## config.mk

```make
export PLATFORM = ihp-sg13g2
export DESIGN_NAME = uart_rx_fifo
export DESIGN_NICKNAME = d
export VERILOG_FILES = /design/src/rtl/uart_rx_fifo.sv
export SDC_FILE = /design/constraint.sdc
export NUM_CORES = 1
export LEC_CHECK = 0
export ABC_AREA = 1
export BUFFER_PORTS_ARGS = -buffer_cell sg13g2_buf_2
export CORE_MARGIN = 17
export CORE_UTILIZATION = 55
export CTS_CLUSTER_DIAMETER = 200
export CTS_CLUSTER_SIZE = 6
export DETAILED_ROUTE_END_ITERATION = 8
export GPL_ROUTABILITY_DRIVEN = 0
export PLACE_DENSITY = 0.82
export SLEW_MARGIN = 20
export SYNTH_ARGS = -nofsm -noshare
export SYNTH_HDL_FRONTEND = slang
export SYNTH_SLANG_ARGS = --single-unit
```

## constraint.sdc

```tcl
create_clock -name clk_i -period 1.2 [get_ports clk_i]
set_input_delay 0.12 -clock clk_i [delete_from_list [all_inputs] [get_ports clk_i]]
set_output_delay 0.12 -clock clk_i [all_outputs]
set_load 0.05 [all_outputs]
```

## src/rtl/uart_rx_fifo.sv

```systemverilog
// ---------------------------------------------------------------------------
// uart_rx_fifo
// Byte FIFO between uart_rx (upstream) and ram_rw (downstream) on sys_clk.
// It absorbs host bursts while ram_rw is busy. The read side is
// first-word-fall-through: the head entry is visible whenever it is valid.
//
// Ports
//   clk_i           sys_clk; all state changes on the rising edge
//   rst_i           synchronous active-high reset
//   fifo_flush_i    synchronous clear of contents; same effect as rst_i
//   fifo_wr_data_i  write data
//   fifo_wr_vld_i   write valid
//   fifo_wr_rdy_o   write ready; high when the FIFO is not full
//   fifo_rd_data_o  head entry; zero when the FIFO is empty
//   fifo_rd_vld_o   head valid; high when the FIFO is not empty
//   fifo_rd_rdy_i   read ready
//   fifo_level_o    current occupancy, 0..DEPTH
//   fifo_afull_o    high when level >= AFULL_THRESH
//   fifo_ovf_o      sticky flag: a write was attempted while full
// ---------------------------------------------------------------------------
module uart_rx_fifo #(
    parameter int DATA_WIDTH   = 8,
    parameter int DEPTH        = 16,
    parameter int AFULL_THRESH = 12
) (
    input  logic                       clk_i,
    input  logic                       rst_i,
    input  logic                       fifo_flush_i,
    input  logic [DATA_WIDTH-1:0]      fifo_wr_data_i,
    input  logic                       fifo_wr_vld_i,
    output logic                       fifo_wr_rdy_o,
    output logic [DATA_WIDTH-1:0]      fifo_rd_data_o,
    output logic                       fifo_rd_vld_o,
    input  logic                       fifo_rd_rdy_i,
    output logic [$clog2(DEPTH):0]     fifo_level_o,
    output logic                       fifo_afull_o,
    output logic                       fifo_ovf_o
);

    localparam int PW = $clog2(DEPTH);
    localparam int LW = PW + 1;
    localparam logic [LW-1:0] LVL_FULL  = LW'(DEPTH);
    localparam logic [LW-1:0] LVL_AFULL = LW'(AFULL_THRESH);
    localparam logic [LW-1:0] LVL_ONE   = LW'(1);
    localparam logic [PW-1:0] PTR_ONE   = PW'(1);

    logic [DATA_WIDTH-1:0] mem_q [DEPTH];

    logic [PW-1:0] wr_ptr_q, wr_ptr_d;
    logic [PW-1:0] rd_ptr_q, rd_ptr_d;
    logic [LW-1:0] level_q,  level_d;
    logic          ovf_q,    ovf_d;

    logic full_s;
    logic empty_s;
    logic wr_en_s;
    logic rd_en_s;

    // Status decoded from the registered level only, so wr_rdy never depends
    // on the read side within the same cycle.
    assign full_s  = (level_q == LVL_FULL);
    assign empty_s = (level_q == {LW{1'b0}});

    // A flush cycle discards any handshake; reset is handled in the register.
    assign wr_en_s = fifo_wr_vld_i & ~full_s  & ~fifo_flush_i & ~rst_i;
    assign rd_en_s = fifo_rd_rdy_i & ~empty_s & ~fifo_flush_i & ~rst_i;

    assign fifo_wr_rdy_o  = ~full_s;
    assign fifo_rd_vld_o  = ~empty_s;
    assign fifo_rd_data_o = empty_s ? {DATA_WIDTH{1'b0}} : mem_q[rd_ptr_q];
    assign fifo_level_o   = level_q;
    assign fifo_afull_o   = (level_q >= LVL_AFULL);
    assign fifo_ovf_o     = ovf_q;

    // Next-state for pointers, occupancy and the sticky overflow flag.
    always_comb begin
        wr_ptr_d = wr_ptr_q;
        rd_ptr_d = rd_ptr_q;
        level_d  = level_q;
        ovf_d    = ovf_q;
        if (fifo_flush_i) begin
            wr_ptr_d = {PW{1'b0}};
            rd_ptr_d = {PW{1'b0}};
            level_d  = {LW{1'b0}};
            ovf_d    = 1'b0;
        end else begin
            if (wr_en_s) begin
                wr_ptr_d = wr_ptr_q + PTR_ONE;
            end else begin
                wr_ptr_d = wr_ptr_q;
            end
            if (rd_en_s) begin
                rd_ptr_d = rd_ptr_q + PTR_ONE;
            end else begin
                rd_ptr_d = rd_ptr_q;
            end
            // Simultaneous write and read leave the level unchanged.
            case ({wr_en_s, rd_en_s})
                2'b10:   level_d = level_q + LVL_ONE;
                2'b01:   level_d = level_q - LVL_ONE;
                default: level_d = level_q;
            endcase
            if (fifo_wr_vld_i && full_s) begin
                ovf_d = 1'b1;
            end else begin
                ovf_d = ovf_q;
            end
        end
    end

    // Control state register with synchronous reset.
    always_ff @(posedge clk_i) begin
        if (rst_i) begin
            wr_ptr_q <= {PW{1'b0}};
            rd_ptr_q <= {PW{1'b0}};
            level_q  <= {LW{1'b0}};
            ovf_q    <= 1'b0;
        end else begin
            wr_ptr_q <= wr_ptr_d;
            rd_ptr_q <= rd_ptr_d;
            level_q  <= level_d;
            ovf_q    <= ovf_d;
        end
    end

    // Storage array; contents are deliberately left unreset.
    always_ff @(posedge clk_i) begin
        if (wr_en_s) begin
            mem_q[wr_ptr_q] <= fifo_wr_data_i;
        end
    end

endmodule

```

## ihp-sg13g2_excerpts/config.mk

```make
# From ihp-sg13g2/config.mk (excerpt)
# A value set with ?= is a default, which the design's own settings replace.
export DONT_USE_CELLS += \
sg13g2_lgcp_1 \
sg13g2_sighold \
sg13g2_slgcp_1 \
sg13g2_dfrbp_2
export CORE_MARGIN ?= 17.5
export PLACE_DENSITY ?= 0.65
export MIN_ROUTING_LAYER    ?= Metal2
export MAX_ROUTING_LAYER    ?= Metal5
```

## ihp-sg13g2_excerpts/tech.lef

```lef
# From ihp-sg13g2/lef/sg13g2_tech.lef (excerpt)
LAYER Metal2
  TYPE ROUTING ;
  DIRECTION VERTICAL ;
  PITCH 0.48 ;
  WIDTH 0.20 ;
END Metal2
LAYER Metal3
  TYPE ROUTING ;
  DIRECTION HORIZONTAL ;
  PITCH 0.42 ;
  WIDTH 0.20 ;
END Metal3
LAYER Metal4
  TYPE ROUTING ;
  DIRECTION VERTICAL ;
  PITCH 0.48 ;
  WIDTH 0.20 ;
END Metal4
LAYER Metal5
  TYPE ROUTING ;
  DIRECTION HORIZONTAL ;
  PITCH 0.42 ;
  WIDTH 0.20 ;
END Metal5
# From ihp-sg13g2/lef/sg13g2_stdcell.lef (excerpt)
SITE CoreSite
  CLASS CORE ;
  SIZE 0.48 BY 3.78 ;
END CoreSite
```

## ihp-sg13g2_excerpts/setRC.tcl

```tcl
# From ihp-sg13g2/setRC.tcl (excerpt)
# kohm/um and pF/um, for estimates until the routed wires are extracted.
set_layer_rc -layer Metal2 -resistance 2.53519E-03 -capacitance 1.69121E-04
set_layer_rc -layer Metal3 -resistance 1.54329E-03 -capacitance 1.82832E-04
set_layer_rc -layer Metal4 -resistance 6.31424E-04 -capacitance 1.66454E-04
set_layer_rc -layer Metal5 -resistance 6.84051E-04 -capacitance 8.57431E-05
set_wire_rc -signal -resistance 2.07259E-03 -capacitance 1.73072E-04
set_wire_rc -clock -resistance 2.48603E-03 -capacitance 1.44812E-04
```

## ihp-sg13g2_excerpts/cells.lib

```liberty
/* An excerpt, not the whole library; the values are those that the flow read. It holds, for a
   selection of cell families, the type with the most instances after synthesis (run 1). It also
   covers part of the worst setup path after layout (run 1). Some of that path's arcs have their
   delay table, with only the index points near the path's slews and loads. Everything else is left
   out. */
/* ihp-sg13g2/lib/sg13g2_stdcell_typ_1p20V_25C.lib */
library (sg13g2_stdcell_typ_1p20V_25C) {
  delay_model : table_lookup;
  capacitive_load_unit (1,pf);
  leakage_power_unit : "1pW";
  time_unit : "1ns";
  voltage_unit : "1V";
  nom_temperature : 25;
  nom_voltage : 1.2;
  operating_conditions (sg13g2_stdcell_typ_1p20V_25C) {
    process : 1;
    temperature : 25;
    voltage : 1.2;
  }
  lu_table_template (TIMING_DELAY_7x7ds1) {
    variable_1 : input_net_transition;
    variable_2 : total_output_net_capacitance;
  }
  cell (sg13g2_a21oi_1) {
    area : 9.072;
    cell_leakage_power : 114.477;
    pin (Y) {
      direction : "output";
      function : "!((A1*A2)+B1)";
      max_capacitance : 0.3;
    }
    pin (A1) {
      direction : "input";
      capacitance : 0.00301392;
      rise_capacitance : 0.00298592;
      fall_capacitance : 0.00304192;
    }
    pin (A2) {
      direction : "input";
      capacitance : 0.00304949;
      rise_capacitance : 0.00309582;
      fall_capacitance : 0.00300316;
    }
    pin (B1) {
      direction : "input";
      capacitance : 0.00287829;
      rise_capacitance : 0.0029488;
      fall_capacitance : 0.00280779;
    }
  }
  cell (sg13g2_a21oi_2) {
    area : 14.5152;
    pin (Y) {
      direction : "output";
      function : "!((A1*A2)+B1)";
      max_capacitance : 0.6;
      timing () {
        related_pin : "A2";
        timing_sense : negative_unate;
        timing_type : combinational;
        cell_rise (TIMING_DELAY_7x7ds1) {
          index_1 ("0.0966, 0.174");
          index_2 ("0.001, 0.0468");
          values ( \
            "0.0785486, 0.218856", \
            "0.0945351, 0.246691" \
          );
        }
      }
    }
    pin (A1) {
      direction : "input";
      capacitance : 0.00581304;
      rise_capacitance : 0.00575811;
      fall_capacitance : 0.00586796;
    }
    pin (A2) {
      direction : "input";
      capacitance : 0.00608028;
      rise_capacitance : 0.00617136;
      fall_capacitance : 0.0059892;
    }
    pin (B1) {
      direction : "input";
      capacitance : 0.00564011;
      rise_capacitance : 0.00578165;
      fall_capacitance : 0.00549856;
    }
  }
  cell (sg13g2_buf_8) {
    area : 23.5872;
    pin (X) {
      direction : "output";
      function : "A";
      max_capacitance : 2.4;
      timing () {
        related_pin : "A";
        timing_sense : positive_unate;
        timing_type : combinational;
        cell_rise (TIMING_DELAY_7x7ds1) {
          index_1 ("0.0186, 0.0966");
          index_2 ("0.001, 0.1872");
          values ( \
            "0.0558704, 0.128711", \
            "0.0936785, 0.167695" \
          );
        }
      }
    }
    pin (A) {
      direction : "input";
      capacitance : 0.00856578;
      rise_capacitance : 0.00870885;
      fall_capacitance : 0.00842272;
    }
  }
  cell (sg13g2_dfrbpq_1) {
    area : 48.9888;
    cell_leakage_power : 510.516;
    pin (Q) {
      direction : "output";
      function : "IQ";
      max_capacitance : 0.3;
    }
    pin (CLK) {
      direction : "input";
      capacitance : 0.00276968;
      rise_capacitance : 0.00296935;
      fall_capacitance : 0.00253673;
    }
    pin (D) {
      direction : "input";
      capacitance : 0.00141962;
      rise_capacitance : 0.00140953;
      fall_capacitance : 0.00142972;
    }
    pin (RESET_B) {
      direction : "input";
      capacitance : 0.00508666;
      rise_capacitance : 0.00509659;
      fall_capacitance : 0.00507838;
    }
    ff (IQ,IQN) {
      clear : "RESET_B'";
      clocked_on : "CLK";
      next_state : "D";
    }
  }
  cell (sg13g2_dfrbpq_2) {
    area : 50.8032;
    pin (Q) {
      direction : "output";
      function : "IQ";
      max_capacitance : 0.6;
      timing () {
        related_pin : "CLK";
        timing_sense : non_unate;
        timing_type : rising_edge;
        cell_rise (TIMING_DELAY_7x7ds1) {
          index_1 ("0.0186, 0.0966");
          index_2 ("0.001, 0.0468, 0.078");
          values ( \
            "0.167479, 0.239245, 0.282804", \
            "0.205028, 0.276785, 0.320311" \
          );
        }
      }
    }
    pin (CLK) {
      direction : "input";
      capacitance : 0.00277906;
      rise_capacitance : 0.00297907;
      fall_capacitance : 0.00254571;
    }
    pin (D) {
      direction : "input";
      capacitance : 0.00142328;
      rise_capacitance : 0.00141333;
      fall_capacitance : 0.00143324;
    }
    pin (RESET_B) {
      direction : "input";
      capacitance : 0.00513072;
      rise_capacitance : 0.00514108;
      fall_capacitance : 0.00512209;
    }
    ff (IQ,IQN) {
      clear : "RESET_B'";
      clocked_on : "CLK";
      next_state : "D";
    }
  }
  cell (sg13g2_inv_1) {
    area : 5.4432;
    cell_leakage_power : 63.0032;
    pin (Y) {
      direction : "output";
      function : "!(A)";
      max_capacitance : 0.3;
    }
    pin (A) {
      direction : "input";
      capacitance : 0.00286745;
      rise_capacitance : 0.0029192;
      fall_capacitance : 0.00281571;
    }
  }
  cell (sg13g2_nand2_1) {
    area : 7.2576;
    cell_leakage_power : 81.2456;
    pin (Y) {
      direction : "output";
      function : "!(A*B)";
      max_capacitance : 0.3;
    }
    pin (A) {
      direction : "input";
      capacitance : 0.00288593;
      rise_capacitance : 0.00292764;
      fall_capacitance : 0.00284422;
    }
    pin (B) {
      direction : "input";
      capacitance : 0.00297812;
      rise_capacitance : 0.00309603;
      fall_capacitance : 0.0028602;
    }
  }
  cell (sg13g2_nand3_1) {
    area : 9.072;
    pin (Y) {
      direction : "output";
      function : "!(A*B*C)";
      max_capacitance : 0.3;
      timing () {
        related_pin : "A";
        timing_sense : negative_unate;
        timing_type : combinational;
        cell_fall (TIMING_DELAY_7x7ds1) {
          index_1 ("0.0966, 0.174");
          index_2 ("0.001, 0.0234");
          values ( \
            "0.0694206, 0.217081", \
            "0.0856332, 0.252329" \
          );
        }
      }
    }
    pin (A) {
      direction : "input";
      capacitance : 0.00287977;
      rise_capacitance : 0.00291574;
      fall_capacitance : 0.0028438;
    }
    pin (B) {
      direction : "input";
      capacitance : 0.00300949;
      rise_capacitance : 0.00311491;
      fall_capacitance : 0.00290407;
    }
    pin (C) {
      direction : "input";
      capacitance : 0.00297917;
      rise_capacitance : 0.00310025;
      fall_capacitance : 0.00285809;
    }
  }
  cell (sg13g2_o21ai_1) {
    area : 9.072;
    cell_leakage_power : 126.64;
    pin (Y) {
      direction : "output";
      function : "!((A1+A2)*B1)";
      max_capacitance : 0.3;
      timing () {
        related_pin : "A1";
        timing_sense : negative_unate;
        timing_type : combinational;
        cell_rise (TIMING_DELAY_7x7ds1) {
          index_1 ("0.0186, 0.0966");
          index_2 ("0.001, 0.0234, 0.039");
          values ( \
            "0.0668415, 0.223627, 0.330984", \
            "0.0953483, 0.256032, 0.363672" \
          );
        }
      }
    }
    pin (A1) {
      direction : "input";
      capacitance : 0.00337155;
      rise_capacitance : 0.00346418;
      fall_capacitance : 0.00327892;
    }
    pin (A2) {
      direction : "input";
      capacitance : 0.0033406;
      rise_capacitance : 0.00352754;
      fall_capacitance : 0.00315366;
    }
    pin (B1) {
      direction : "input";
      capacitance : 0.00320963;
      rise_capacitance : 0.00329962;
      fall_capacitance : 0.00311964;
    }
  }
}
```

* Use of the excerpt's cells after synthesis (run 1)
** Cells by type
- o21ai_1 :: number 200, total area 1814.4 um^2
- dfrbpq_1 :: number 146, total area 7152.4 um^2
- nand2_1 :: number 138, total area 1001.5 um^2
- a21oi_1 :: number 80, total area 725.8 um^2
- inv_1 :: number 67, total area 364.7 um^2
- nand3_1 :: number 23, total area 208.7 um^2
- a21oi_2 :: number 2, total area 29.0 um^2
- buf_8 :: number 1, total area 23.6 um^2
- other types (16) :: number 150, total area 1589.4 um^2
- all cells :: number 807, total area 12909.5 um^2

* Slew, load and delay along the final worst setup path (run 1)
Loads are pin plus wire capacitance. Wire resistance can move a delay away from a plain table lookup.
** Start of the path
- Path kind :: register to output
- Launch clock arrival :: 0.3694 ns
** Arcs
- dfrbpq_2 :: timing arc CLK -> Q, edges rise -> rise, wire delay to the input 0.0000 ns, slew at the input 0.0279 ns, output load 0.0275 pF, cell delay 0.2134 ns
- inv_4 :: timing arc A -> Y, edges rise -> fall, wire delay to the input 0.0002 ns, slew at the input 0.0670 ns, output load 0.0376 pF, cell delay 0.0553 ns
- buf_4 :: timing arc A -> X, edges fall -> fall, wire delay to the input 0.0002 ns, slew at the input 0.0426 ns, output load 0.0338 pF, cell delay 0.0967 ns
- buf_8 :: timing arc A -> X, edges fall -> fall, wire delay to the input 0.0003 ns, slew at the input 0.0397 ns, output load 0.0402 pF, cell delay 0.0867 ns
- o21ai_1 :: timing arc A1 -> Y, edges fall -> rise, wire delay to the input 0.0009 ns, slew at the input 0.0301 ns, output load 0.0077 pF, cell delay 0.1182 ns
- a21oi_1 :: timing arc B1 -> Y, edges rise -> fall, wire delay to the input 0.0001 ns, slew at the input 0.1112 ns, output load 0.0076 pF, cell delay 0.0701 ns
- o21ai_1 :: timing arc A1 -> Y, edges fall -> rise, wire delay to the input 0.0001 ns, slew at the input 0.0668 ns, output load 0.0108 pF, cell delay 0.1540 ns
- nand3_1 :: timing arc A -> Y, edges rise -> fall, wire delay to the input 0.0002 ns, slew at the input 0.1390 ns, output load 0.0148 pF, cell delay 0.1759 ns
- a21oi_2 :: timing arc A2 -> Y, edges fall -> rise, wire delay to the input 0.0004 ns, slew at the input 0.1555 ns, output load 0.0100 pF, cell delay 0.1201 ns
- buf_8 :: timing arc A -> X, edges rise -> rise, wire delay to the input 0.0001 ns, slew at the input 0.0836 ns, output load 0.0520 pF, cell delay 0.1073 ns
** At the end point
- Arrival time :: 1.5702 ns
- Data required time :: 1.0800 ns
- Setup slack :: -0.4902 ns

==> results of run 1 <==
[metal layers]
layer / vias to the layer above / global-route usage / part of all wire
Metal4: 13 / 0.01062 / 0.10
Metal1: 3392 / - / -
Metal3: 451 / 0.1588 / 0.38
Metal5: - / 0 / 0.0026
Metal2: 3307 / 0.3040 / 0.52
[per-stage QoR]
step	setup WS, ns	total power, mW	hold slack (ns)	cells	TNS, ns
6_report	-0.4901	13.39	0.03757	1166	-20.06
5_1_grt	-0.5728	13.71	0.04566	1166	-30.29
4_1_cts	-0.4299	13.29	0.02222	1155	-6.571
3_5_place_dp	-0.1122	7.520	0.2795	1062	-2.369
3_3_place_gp	-0.07467	7.504	0.2688	1062	-1.227
2_1_floorplan	-0.3805	7.305	0.2288	952	-36.46
[cell families after synthesis]
family	after synthesis	synth area share
compound gates	315	0.2315
xor+xnor	2	0.002249
buf+inv	121	0.06845
flops	146	0.5540
other cells	1	0.0005622
simple gates	222	0.1432
[final cells by class]
class	count	area [um^2]	area share
clock buffer	49	1504	0.08245
clock inverter	14	76.20	0.004177
tie	146	1060	0.05808
timing repair buffer	204	2854	0.1564
sequential	146	7165	0.3927
inverter	68	397.4	0.02178
multi-input combinational	539	5187	0.2843
[how the worst max path moves through the flow]
stage | startpoint | endpoint | slack, ns | cells after the start
after global routing | flip-flop | fifo_rd_data_o[6] | -0.57 | 9
after detailed placement | flip-flop | fifo_rd_data_o[4] | -0.11 | 9
after global placement | flip-flop | fifo_rd_data_o[4] | -0.07 | 10
after CTS | flip-flop | fifo_rd_data_o[6] | -0.43 | 9
final | flip-flop | fifo_rd_data_o[6] | -0.49 | 9
after floorplan | fifo_level_o[3] | fifo_level_o[4] | -0.38 | 13
[synthesized netlist by cell type]
| library cell | instances | area, um^2 |
|---|---|---|
| o21ai_1 | 200 | 1814 |
| dfrbpq_1 | 146 | 7152 |
| nand2_1 | 138 | 1002 |
| a21oi_1 | 80 | 725.8 |
| inv_1 | 67 | 364.7 |
| a21o_1 | 33 | 419.1 |
| buf_1 | 30 | 217.7 |
| nand2_2 | 25 | 272.2 |
| nand3_1 | 23 | 208.7 |
| buf_4 | 13 | 188.7 |
| nor2_1 | 12 | 87.09 |
| buf_2 | 9 | 81.65 |
| nor2_2 | 6 | 65.32 |
| nor3_1 | 6 | 54.43 |
| nor3_2 | 6 | 97.98 |
| a21oi_2 | 2 | 29.03 |
| nor2b_1 | 2 | 18.14 |
| nor2b_2 | 2 | 25.40 |
| xnor2_1 | 2 | 29.03 |
| and2_1 | 1 | 9.072 |
| buf_8 | 1 | 23.59 |
| inv_2 | 1 | 7.258 |
| nand2b_1 | 1 | 9.072 |
| tiehi | 1 | 7.258 |
[report_power, final]
part / internal (mW) / switching [mW] / total, mW
clock: 3.98 / 1.77 / 5.76
combinational: 0.303 / 0.480 / 0.783
sequential: 6.78 / 0.0623 / 6.85
[cells in the final DEF (no fill, tap or decap), drive strengths merged]
cell type | synthesis | routed
nor2b | 4 | 4
xnor2 | 2 | 2
and2 | 1 | 1
dfrbpq | 146 | 146
tiehi | 1 | 146
nor3 | 12 | 12
buf | 53 | 250
nor2 | 18 | 18
nand2 | 163 | 163
a21o | 33 | 33
o21ai | 200 | 200
nand3 | 23 | 23
nand2b | 1 | 1
a21oi | 82 | 82
dlygate4sd3 | 0 | 3
inv | 68 | 82
[timing repair]
item,in CTS,in global routing
gates resized for setup,99,62
hold buffers,3,0
endpoints found under the setup margin,71,149
gates cloned,0,0
hold endpoints to repair,3,0
pin swaps,36,41
setup buffers,27,15
[state kept, by name, indices dropped and copies added (netlist names), named ones only]
signal and cells:
fifo_level_o 5, fifo_ovf_o 1, rd_ptr_q 4, wr_ptr_q 4
mem_q 128
[critical path, stage by stage, from the launching register on]
cell	delay [ns]
dfrbpq_2	0.21
inv_4	0.06
buf_4	0.10
buf_8	0.09
o21ai_1	0.12
a21oi_1	0.07
o21ai_1	0.15
nand3_1	0.18
a21oi_2	0.12
buf_8	0.11
==> impl_metrics.ini, run 1 <==
[run_status]
status = finished, violations left
violations = max-fanout violations, negative setup slack

[critical_path]
r2r-start = fifo_level_o[3]
required_ns = 1.08
worst_r2r_path_depth = 10
rrSetupSlack_ns = -0.22
end_kind = output port
worstSetupPathType = flip-flop to output port
crit_arrival_ns = 1.57
critPathLaunchType = flip-flop
rr_endpoint = mem_q[8][1]
crit_fanout = 8

[final_layout]
finalCoreUtilization = 0.7905
areaGrowthSynthToFinish_pct = 41.32
nets = 1167
fin_area_um2 = 18240
drive_above_1_share = 0.2667
nFillCells = 796
diodes = 0

[power]
vdd_drop_max_mv = 29.59
leakage_nw = 481.5
power_density_nw_per_um2 = 733.8

[die]
die_w_um = 187.2
nWellTaps = 0
start_util = 0.5594
dieHeight_um = 187.2
die_area_um2 = 35050
io_pins = 30
core_um2 = 23080
rows = 40

[synthesis]
synth-seq-cells = 146
ys_seq_area_frac = 0.5540
yosysUniqueCellTypes = 24
syn_area_per_cell_um2 = 16.00
ys_warn_count = 1
syn_inst = 807
syn_area_um2 = 12910

[hold_path]
hp-start = fifo_wr_data_i[4]
min-delay-path-class = input pin to flip-flop
worstHoldPathCells = 3
holdPathEnd = mem_q[6][4]

[timing]
tightest_slew_ns = 0.3672
grt_setup_unrepaired = true
post-route-period-util = 1.408
drv_fanout = 1
skew_ns = 0.003407
timing.final.ws_setup_ns = -0.4901
hold_viol = 0
setup_viol = 143
final.min_clock_period_ns = 1.690
relSlewSlack = 0.8536
fmax_mhz = 591.7
slew_viol_final = 0

[global_route]
grt_overflow_total = 0
grt_max_degree = 17
track_usage = 0.1136
grt_pass1_wl_mm = 46.43
antenna_found_initial = 0
grt_pass1_vias = 6779

[detailed_routing]
metal4_length_mm = 3.309
first_iter_violations = 623
detailroute.via_count = 7163
wl_per_cell_um = 27.45
dr.pass1.iters = 5
wl_metal2_mm = 16.59
via_per_inst = 6.143
wl_metal3_mm = 12.02
ant_nets = 0
finalWirelength_mm = 32.01
drc_errors = 0

[place]
dpl-instance-area_um2 = 15360
place.detailed.hpwl_mm = 19.11
io_buffers = 29

[cts]
htree_levels = 5
cts_tree = done
root_buffer = buf_8
cts_made_buffers = 49
clk_latency_ns = 0.37
cts_buffer_depth = 3
cts.clk_slew.worst_paths_ns = 0.03
clock_sinks = 146

[job]
maxCapViolCount = 0
No activity file was read; power rests on OpenSTA's default activity.
==> inputs of run 2 (changes only) <==
- ABC_AREA: 1 -> not set
- BUFFER_PORTS_ARGS: -buffer_cell sg13g2_buf_2 -> not set
- DONT_BUFFER_PORTS: not set -> 1
- GPL_ROUTABILITY_DRIVEN: 0 -> not set
- PLACE_DENSITY: 0.82 -> 0.81
==> run 2 against run 1 <==
Effect of this change:
- die area fell by 1.1%
- the run still ends with max-fanout violations, negative setup slack unresolved
- clock-buffer cell count up 1
- critical endpoint is now fifo_rd_data_o[3]
- area after synthesis is 1.3% lower
- largest power group unchanged
==> impl_metrics.ini, run 2 <==
[critical_path]
rrSetupSlack_ns = -0.04
crit_fanout = 5
crit_path_cell_trace = buf_8 -> buf_16 -> mux4_1 -> mux4_1 -> and2_2 -> buf_8
cpPeakStageDelay_ns = 0.24
crit_buf_inv = 3
critPathLaunchType = flip-flop
r2r-start = fifo_level_o[1]
crit_family = multiplexers
required_ns = 1.08
worstSetupPathType = flip-flop to output port
cpMaxStageDelayCell = mux4_1
rr_endpoint = mem_q[6][3]
end_kind = output port
crit_arrival_ns = 1.42
worst_r2r_path_depth = 8

[detailed_routing]
via_per_inst = 5.846
drc_errors = 0
finalWirelength_mm = 23.27
wl_metal2_mm = 13.42
first_iter_violations = 235
detailroute.via_count = 4390
wl_metal3_mm = 9.527
ant_nets = 0
metal4_length_um = 318
dr.pass1.iters = 4
wl_per_cell_um = 30.98

[place]
routabilityCongestion = 0.4742
place.detailed.hpwl_mm = 15.21
dpl-instance-area_um2 = 14340
io_buffers = 0
post-place-cells = 645

[timing]
grt_setup_unrepaired = true
tightest_slew_ns = 0.3500
hold_viol = 0
relSlewSlack = 0.8604
fmax_mhz = 649.5
final.min_clock_period_ns = 1.540
timing.final.ws_setup_ns = -0.3397
slew_viol_final = 0
setup_viol = 46
post-route-period-util = 1.283
skew_ns = 0.007652
drv_fanout = 1

[global_route]
grt_overflow_total = 0
grt_pass1_wl_mm = 34.86
track_usage = 0.09004
grt_pass1_vias = 4664
grt_max_degree = 17
antenna_found_initial = 0

[cts]
cts_made_buffers = 49
clock_sinks = 146
htree_levels = 5
cts_buffer_depth = 3
cts.clk_slew.worst_paths_ns = 0.03
cts_tree = done
clk_latency_ns = 0.37
root_buffer = buf_8

[final_layout]
ff_latch_area_um2 = 7161
drive_above_1_share = 0.2024
largest_register_ff_count = 128
final_common_cell = tiehi
areaGrowthSynthToFinish_pct = 32.17
multi_input_area_um2 = 4966
fin_cells = 751
regMostFlops = mem_q
nets = 751
diodes = 0
nFillCells = 769
layout_common_cells = tiehi (146), dfrbpq_1 (141), mux2_1 (131)
fin_area_um2 = 16840

[die]
core_um2 = 22360
rows = 39
dieHeight_um = 186.2
die_area_um2 = 34670
die_w_um = 186.2
io_pins = 30
nWellTaps = 0
start_util = 0.5698

[synthesis]
syn_inst = 481
syn_area_per_cell_um2 = 26.49
synthFlopType = dfrbpq_1
yosys.area.top_type = dfrbpq_1
syn_area_um2 = 12740
yosys-top-cells-area = dfrbpq_1 (56%), mux2_1 (19%), mux4_1 (12%), buf_1 (1.6%), buf_4 (1.5%)
synth_top_cell_area_share = 0.5614
synth-seq-cells = 146
synth_most_common_cell = dfrbpq_1
ys_seq_area_frac = 0.5614
yosysUniqueCellTypes = 31
synth_common_cells = dfrbpq_1 (146), mux2_1 (131), mux4_1 (40)
ys_warn_count = 1

[run_status]
status = finished, violations left
violations = max-fanout violations, negative setup slack

[power]
leakage_nw = 516.1
vdd_drop_max_mv = 19.84
power_density_nw_per_um2 = 787.3

[job]
maxCapViolCount = 0

[hold_path]
worstHoldPathCells = 3
min-delay-path-class = input pin to flip-flop
hp-start = rst_i
holdPathEnd = fifo_level_o[3]
run 2: cell count changes after synthesis, sizes merged, moves of 40 or more:
cell,previous run,this run
nand2,163,20
mux2,0,131
o21ai,200,5
a21oi,82,3
inv,68,4
mux4,0,40
run 2: layout make-up:
class | instances | area share
Inverter | 4 | 0.001293
Sequential cell | 146 | 0.4253
Clock inverter | 14 | 0.004525
Multi-Input combinational cell | 274 | 0.2949
Clock buffer | 50 | 0.08975
Tie cell | 146 | 0.06292
Timing Repair Buffer | 117 | 0.1213
run 2: per-stage QoR:
| stage | utilization | setup TNS [ns] | hold WS [ns] | total power [mW] | setup slack, ns |
|---|---|---|---|---|---|
| 3_3_place_gp | 0.6414 | 0 | 0.2562 | 7.418 | 0.004638 |
| 2_1_floorplan | - | -14.32 | 0.2933 | 7.320 | -0.1415 |
| 6_report | 0.7531 | -3.335 | 0.01744 | 13.26 | -0.3397 |
| 4_1_cts | 0.7339 | -3.296 | 0.005372 | 13.25 | -0.3585 |
| 5_1_grt | 0.7531 | -10.61 | 0.003280 | 13.58 | -0.4027 |
| 3_5_place_dp | 0.6414 | -0.04387 | 0.2568 | 7.433 | -0.01372 |
run 2: worst max-delay path by stage:
| stage | startpoint | cells past startpoint | to |
|---|---|---|---|
| floorplan | fifo_level_o[3] | 8 | mem_q[6][7] |
| global placement | flip-flop | 6 | fifo_rd_data_o[5] |
| detailed placement | flip-flop | 6 | fifo_rd_data_o[3] |
| CTS | flip-flop | 6 | fifo_rd_data_o[1] |
| global route | flip-flop | 6 | fifo_rd_data_o[3] |
| finish | flip-flop | 6 | fifo_rd_data_o[3] |
run 2: repair_timing:
item                                   in CTS  in global routing
endpoints found under the hold margin     139                  0
resized for setup                          34                 27
setup buffers                               6                 12
hold buffers                               10                  0
setup endpoints to repair                  41                136
pin swaps                                   5                  8
run 2: logic make-up after synthesis:
| group | Yosys count | synth area share |
|---|---|---|
| xor gates and xnor gates | 10 | 0.01139 |
| DFF | 146 | 0.5614 |
| AOI/OAI and AO/OA | 11 | 0.008824 |
| other | 1 | 0.0005696 |
| and+or+nand+nor | 82 | 0.05882 |
| muxes | 171 | 0.3062 |
| buffers and inverters | 60 | 0.05283 |
run 2: power breakdown:
group | internal, mW | switching (mW)
Clock | 3.99 | 1.72
Combinational | 0.385 | 0.319
Sequential | 6.79 | 0.0551
run 2: metal layers:
| metal | share of wire | up-vias | global-route usage |
|---|---|---|---|
| Metal1 | - | 2270 | - |
| Metal2 | 0.58 | 2046 | 0.2370 |
| Metal3 | 0.41 | 74 | 0.1344 |
| Metal4 | 0.014 | 0 | 0 |
| Metal5 | 0 | - | 0 |
run 2: worst min-delay path, cell delays in order:
cell and delay [ns]:
nor2_1 0.04, and2_1 0.08, mux2_1 0.11
==> inputs of run 3 (changes only) <==
- CELL_PAD_IN_SITES_DETAIL_PLACEMENT: not set -> 1
- CELL_PAD_IN_SITES_GLOBAL_PLACEMENT: not set -> 1
- CORE_UTILIZATION: 55 -> 54
- PLACE_DENSITY: 0.81 -> 0.86
- clock period: 1.2 -> 1.7 ns (I/O delays scaled with it)
==> run 3 against run 2 <==
Effect of this change:
- the run ends with max-fanout violations unresolved
- combinational power shrank 40%
- flip-flop and latch count is the same
- clock power shrank 29%
- first-iteration DRC count grew 1.7%
- largest cell class unchanged
- largest power group unchanged
- highest routed layer unchanged
==> impl_metrics.ini, run 3 (same netlist as run 2, synthesis figures left out) <==
[run_status]
status = finished, violations left
violations = max-fanout violations

[timing]
timing.final.ws_setup_ns = 0.01578
tightest_slew_ns = 0.7983
setup_viol = 0
skew_ns = 0.007067
relSlewSlack = 0.6816
hold_viol = 0
grt_setup_unrepaired = true
hold_ws_ns = 0.02134
post-route-period-util = 0.9907
final.min_clock_period_ns = 1.684
setup-tns-final_ns = 0
fmax_mhz = 593.7
drv_fanout = 1
slew_viol_final = 0

[cts]
htree_levels = 5
clk_latency_ns = 0.37
clock_sinks = 146
cts_made_buffers = 49
root_buffer = buf_8
cts_buffer_depth = 3
cts_tree = done
cts.clk_slew.worst_paths_ns = 0.03

[job]
maxCapViolCount = 0

[power]
leakage_nw = 524.8
p_comb_frac = 0.045
switchingPower_mw = 1.508
p_clk_frac = 0.436
vdd_drop_max_mv = 4.579
p_int_mw = 7.813
switching_share = 0.1618
p_seq_frac = 0.519
power_density_nw_per_um2 = 600.3

[final_layout]
fin_cells = 700
drive_above_1_share = 0.1200
diodes = 0
nets = 701
nFillCells = 1222
ff_latch_area_um2 = 7156
regMostFlops = mem_q
areaGrowthSynthToFinish_pct = 21.87
final_common_cell = tiehi
largest_register_ff_count = 128
layout_common_cells = tiehi (146), dfrbpq_1 (144), mux2_1 (131)
fin_area_um2 = 15530
multi_input_area_um2 = 4922

[hold_path]
worstHoldPathCells = 3
hp-start = fifo_rd_rdy_i
min-delay-path-class = input pin to flip-flop
holdPathEnd = fifo_level_o[0]

[place]
dpl-instance-area_um2 = 13550
io_buffers = 0
place_ws_ns = 0.03371
place.detailed.hpwl_mm = 15.66
routabilityCongestion = 0.4703
post-place-cells = 605

[critical_path]
end_kind = flip-flop
rr_endpoint = mem_q[4][1]
rrSetupSlack_ns = 0.02
crit_fanout = 8
critPathLaunchType = flip-flop
worst_r2r_path_depth = 5
r2r-start = fifo_level_o[1]
crit_arrival_ns = 1.93
required_ns = 1.95
worstSetupPathType = flip-flop to flip-flop

[detailed_routing]
ant_nets = 0
top_layer = Metal4
dr.pass1.iters = 4
wl_metal2_mm = 14.27
detailroute.via_count = 4339
wl_metal3_mm = 10.42
via_per_inst = 6.199
wl_per_cell_um = 35.65
metal4_length_um = 258
drc_errors = 0
finalWirelength_mm = 24.95
first_iter_violations = 239

[die]
nWellTaps = 0
die_w_um = 187.6
start_util = 0.5503
core_um2 = 23150
dieHeight_um = 187.6
die_area_um2 = 35200
rows = 40
io_pins = 30

[global_route]
grt_overflow_total = 0
antenna_found_initial = 0
grt_max_degree = 17
grt_pass1_vias = 4693
grt_pass1_wl_mm = 36.55
track_usage = 0.09332
## run 3: layer usage
metal / vias to the layer above / global-route usage
Metal5: - / 0
Metal4: 0 / 0
Metal3: 42 / 0.1368
Metal1: 2171 / -
Metal2: 2126 / 0.2500
## run 3: repair_timing
item / in CTS / in global routing
endpoints found under the hold margin: 132 / 0
resized for setup: 9 / 10
hold buffers: 10 / 0
setup buffers: 0 / 4
endpoints found under the setup margin: 8 / 84
gates cloned: 0 / 0
pin swaps: 0 / 1
## run 3: worst max path at each step
stage,start,end,depth (start not counted)
floorplan,fifo_level_o[0],mem_q[14][0],8
global placement,fifo_level_o[0],mem_q[1][2],5
detailed placement,fifo_level_o[0],mem_q[1][3],5
CTS,fifo_level_o[0],fifo_rd_data_o[1],7
global route,fifo_level_o[1],mem_q[4][4],5
finish,fifo_level_o[1],mem_q[4][1],5
## run 3: critical path: stages (launching register included)
cell and delay [ns]:
dfrbpq_1 0.19, or4_1 0.17, o21ai_1 0.17, nor4_2 0.28, nand2_1 0.51, mux2_1 0.24
## run 3: power by group through the flow
stage / combinational [mW] / sequential (mW) / clock [mW]
after floorplan: 0.304 / 4.86 / 0
after global placement: 0.340 / 4.87 / 0
after detailed placement: 0.348 / 4.87 / 0
after CTS: 0.397 / 4.84 / 4.08
after global routing: 0.455 / 4.84 / 4.25
final: 0.424 / 4.84 / 4.06
## run 3: layout make-up
type	instances	area share
tie	146	0.06824
multi-input combinational	274	0.3170
sequential	146	0.4609
inverter	4	0.001402
clock buffer	49	0.09687
clock inverter	14	0.004908
timing repair buffer	67	0.05071
## run 3: stage by stage
step | util | power, mW
3_5_place_dp | 0.5853 | 5.219
5_1_grt | 0.6707 | 9.545
4_1_cts | 0.6621 | 9.316
2_1_floorplan | - | 5.160
3_3_place_gp | 0.5853 | 5.207
6_report | 0.6707 | 9.321
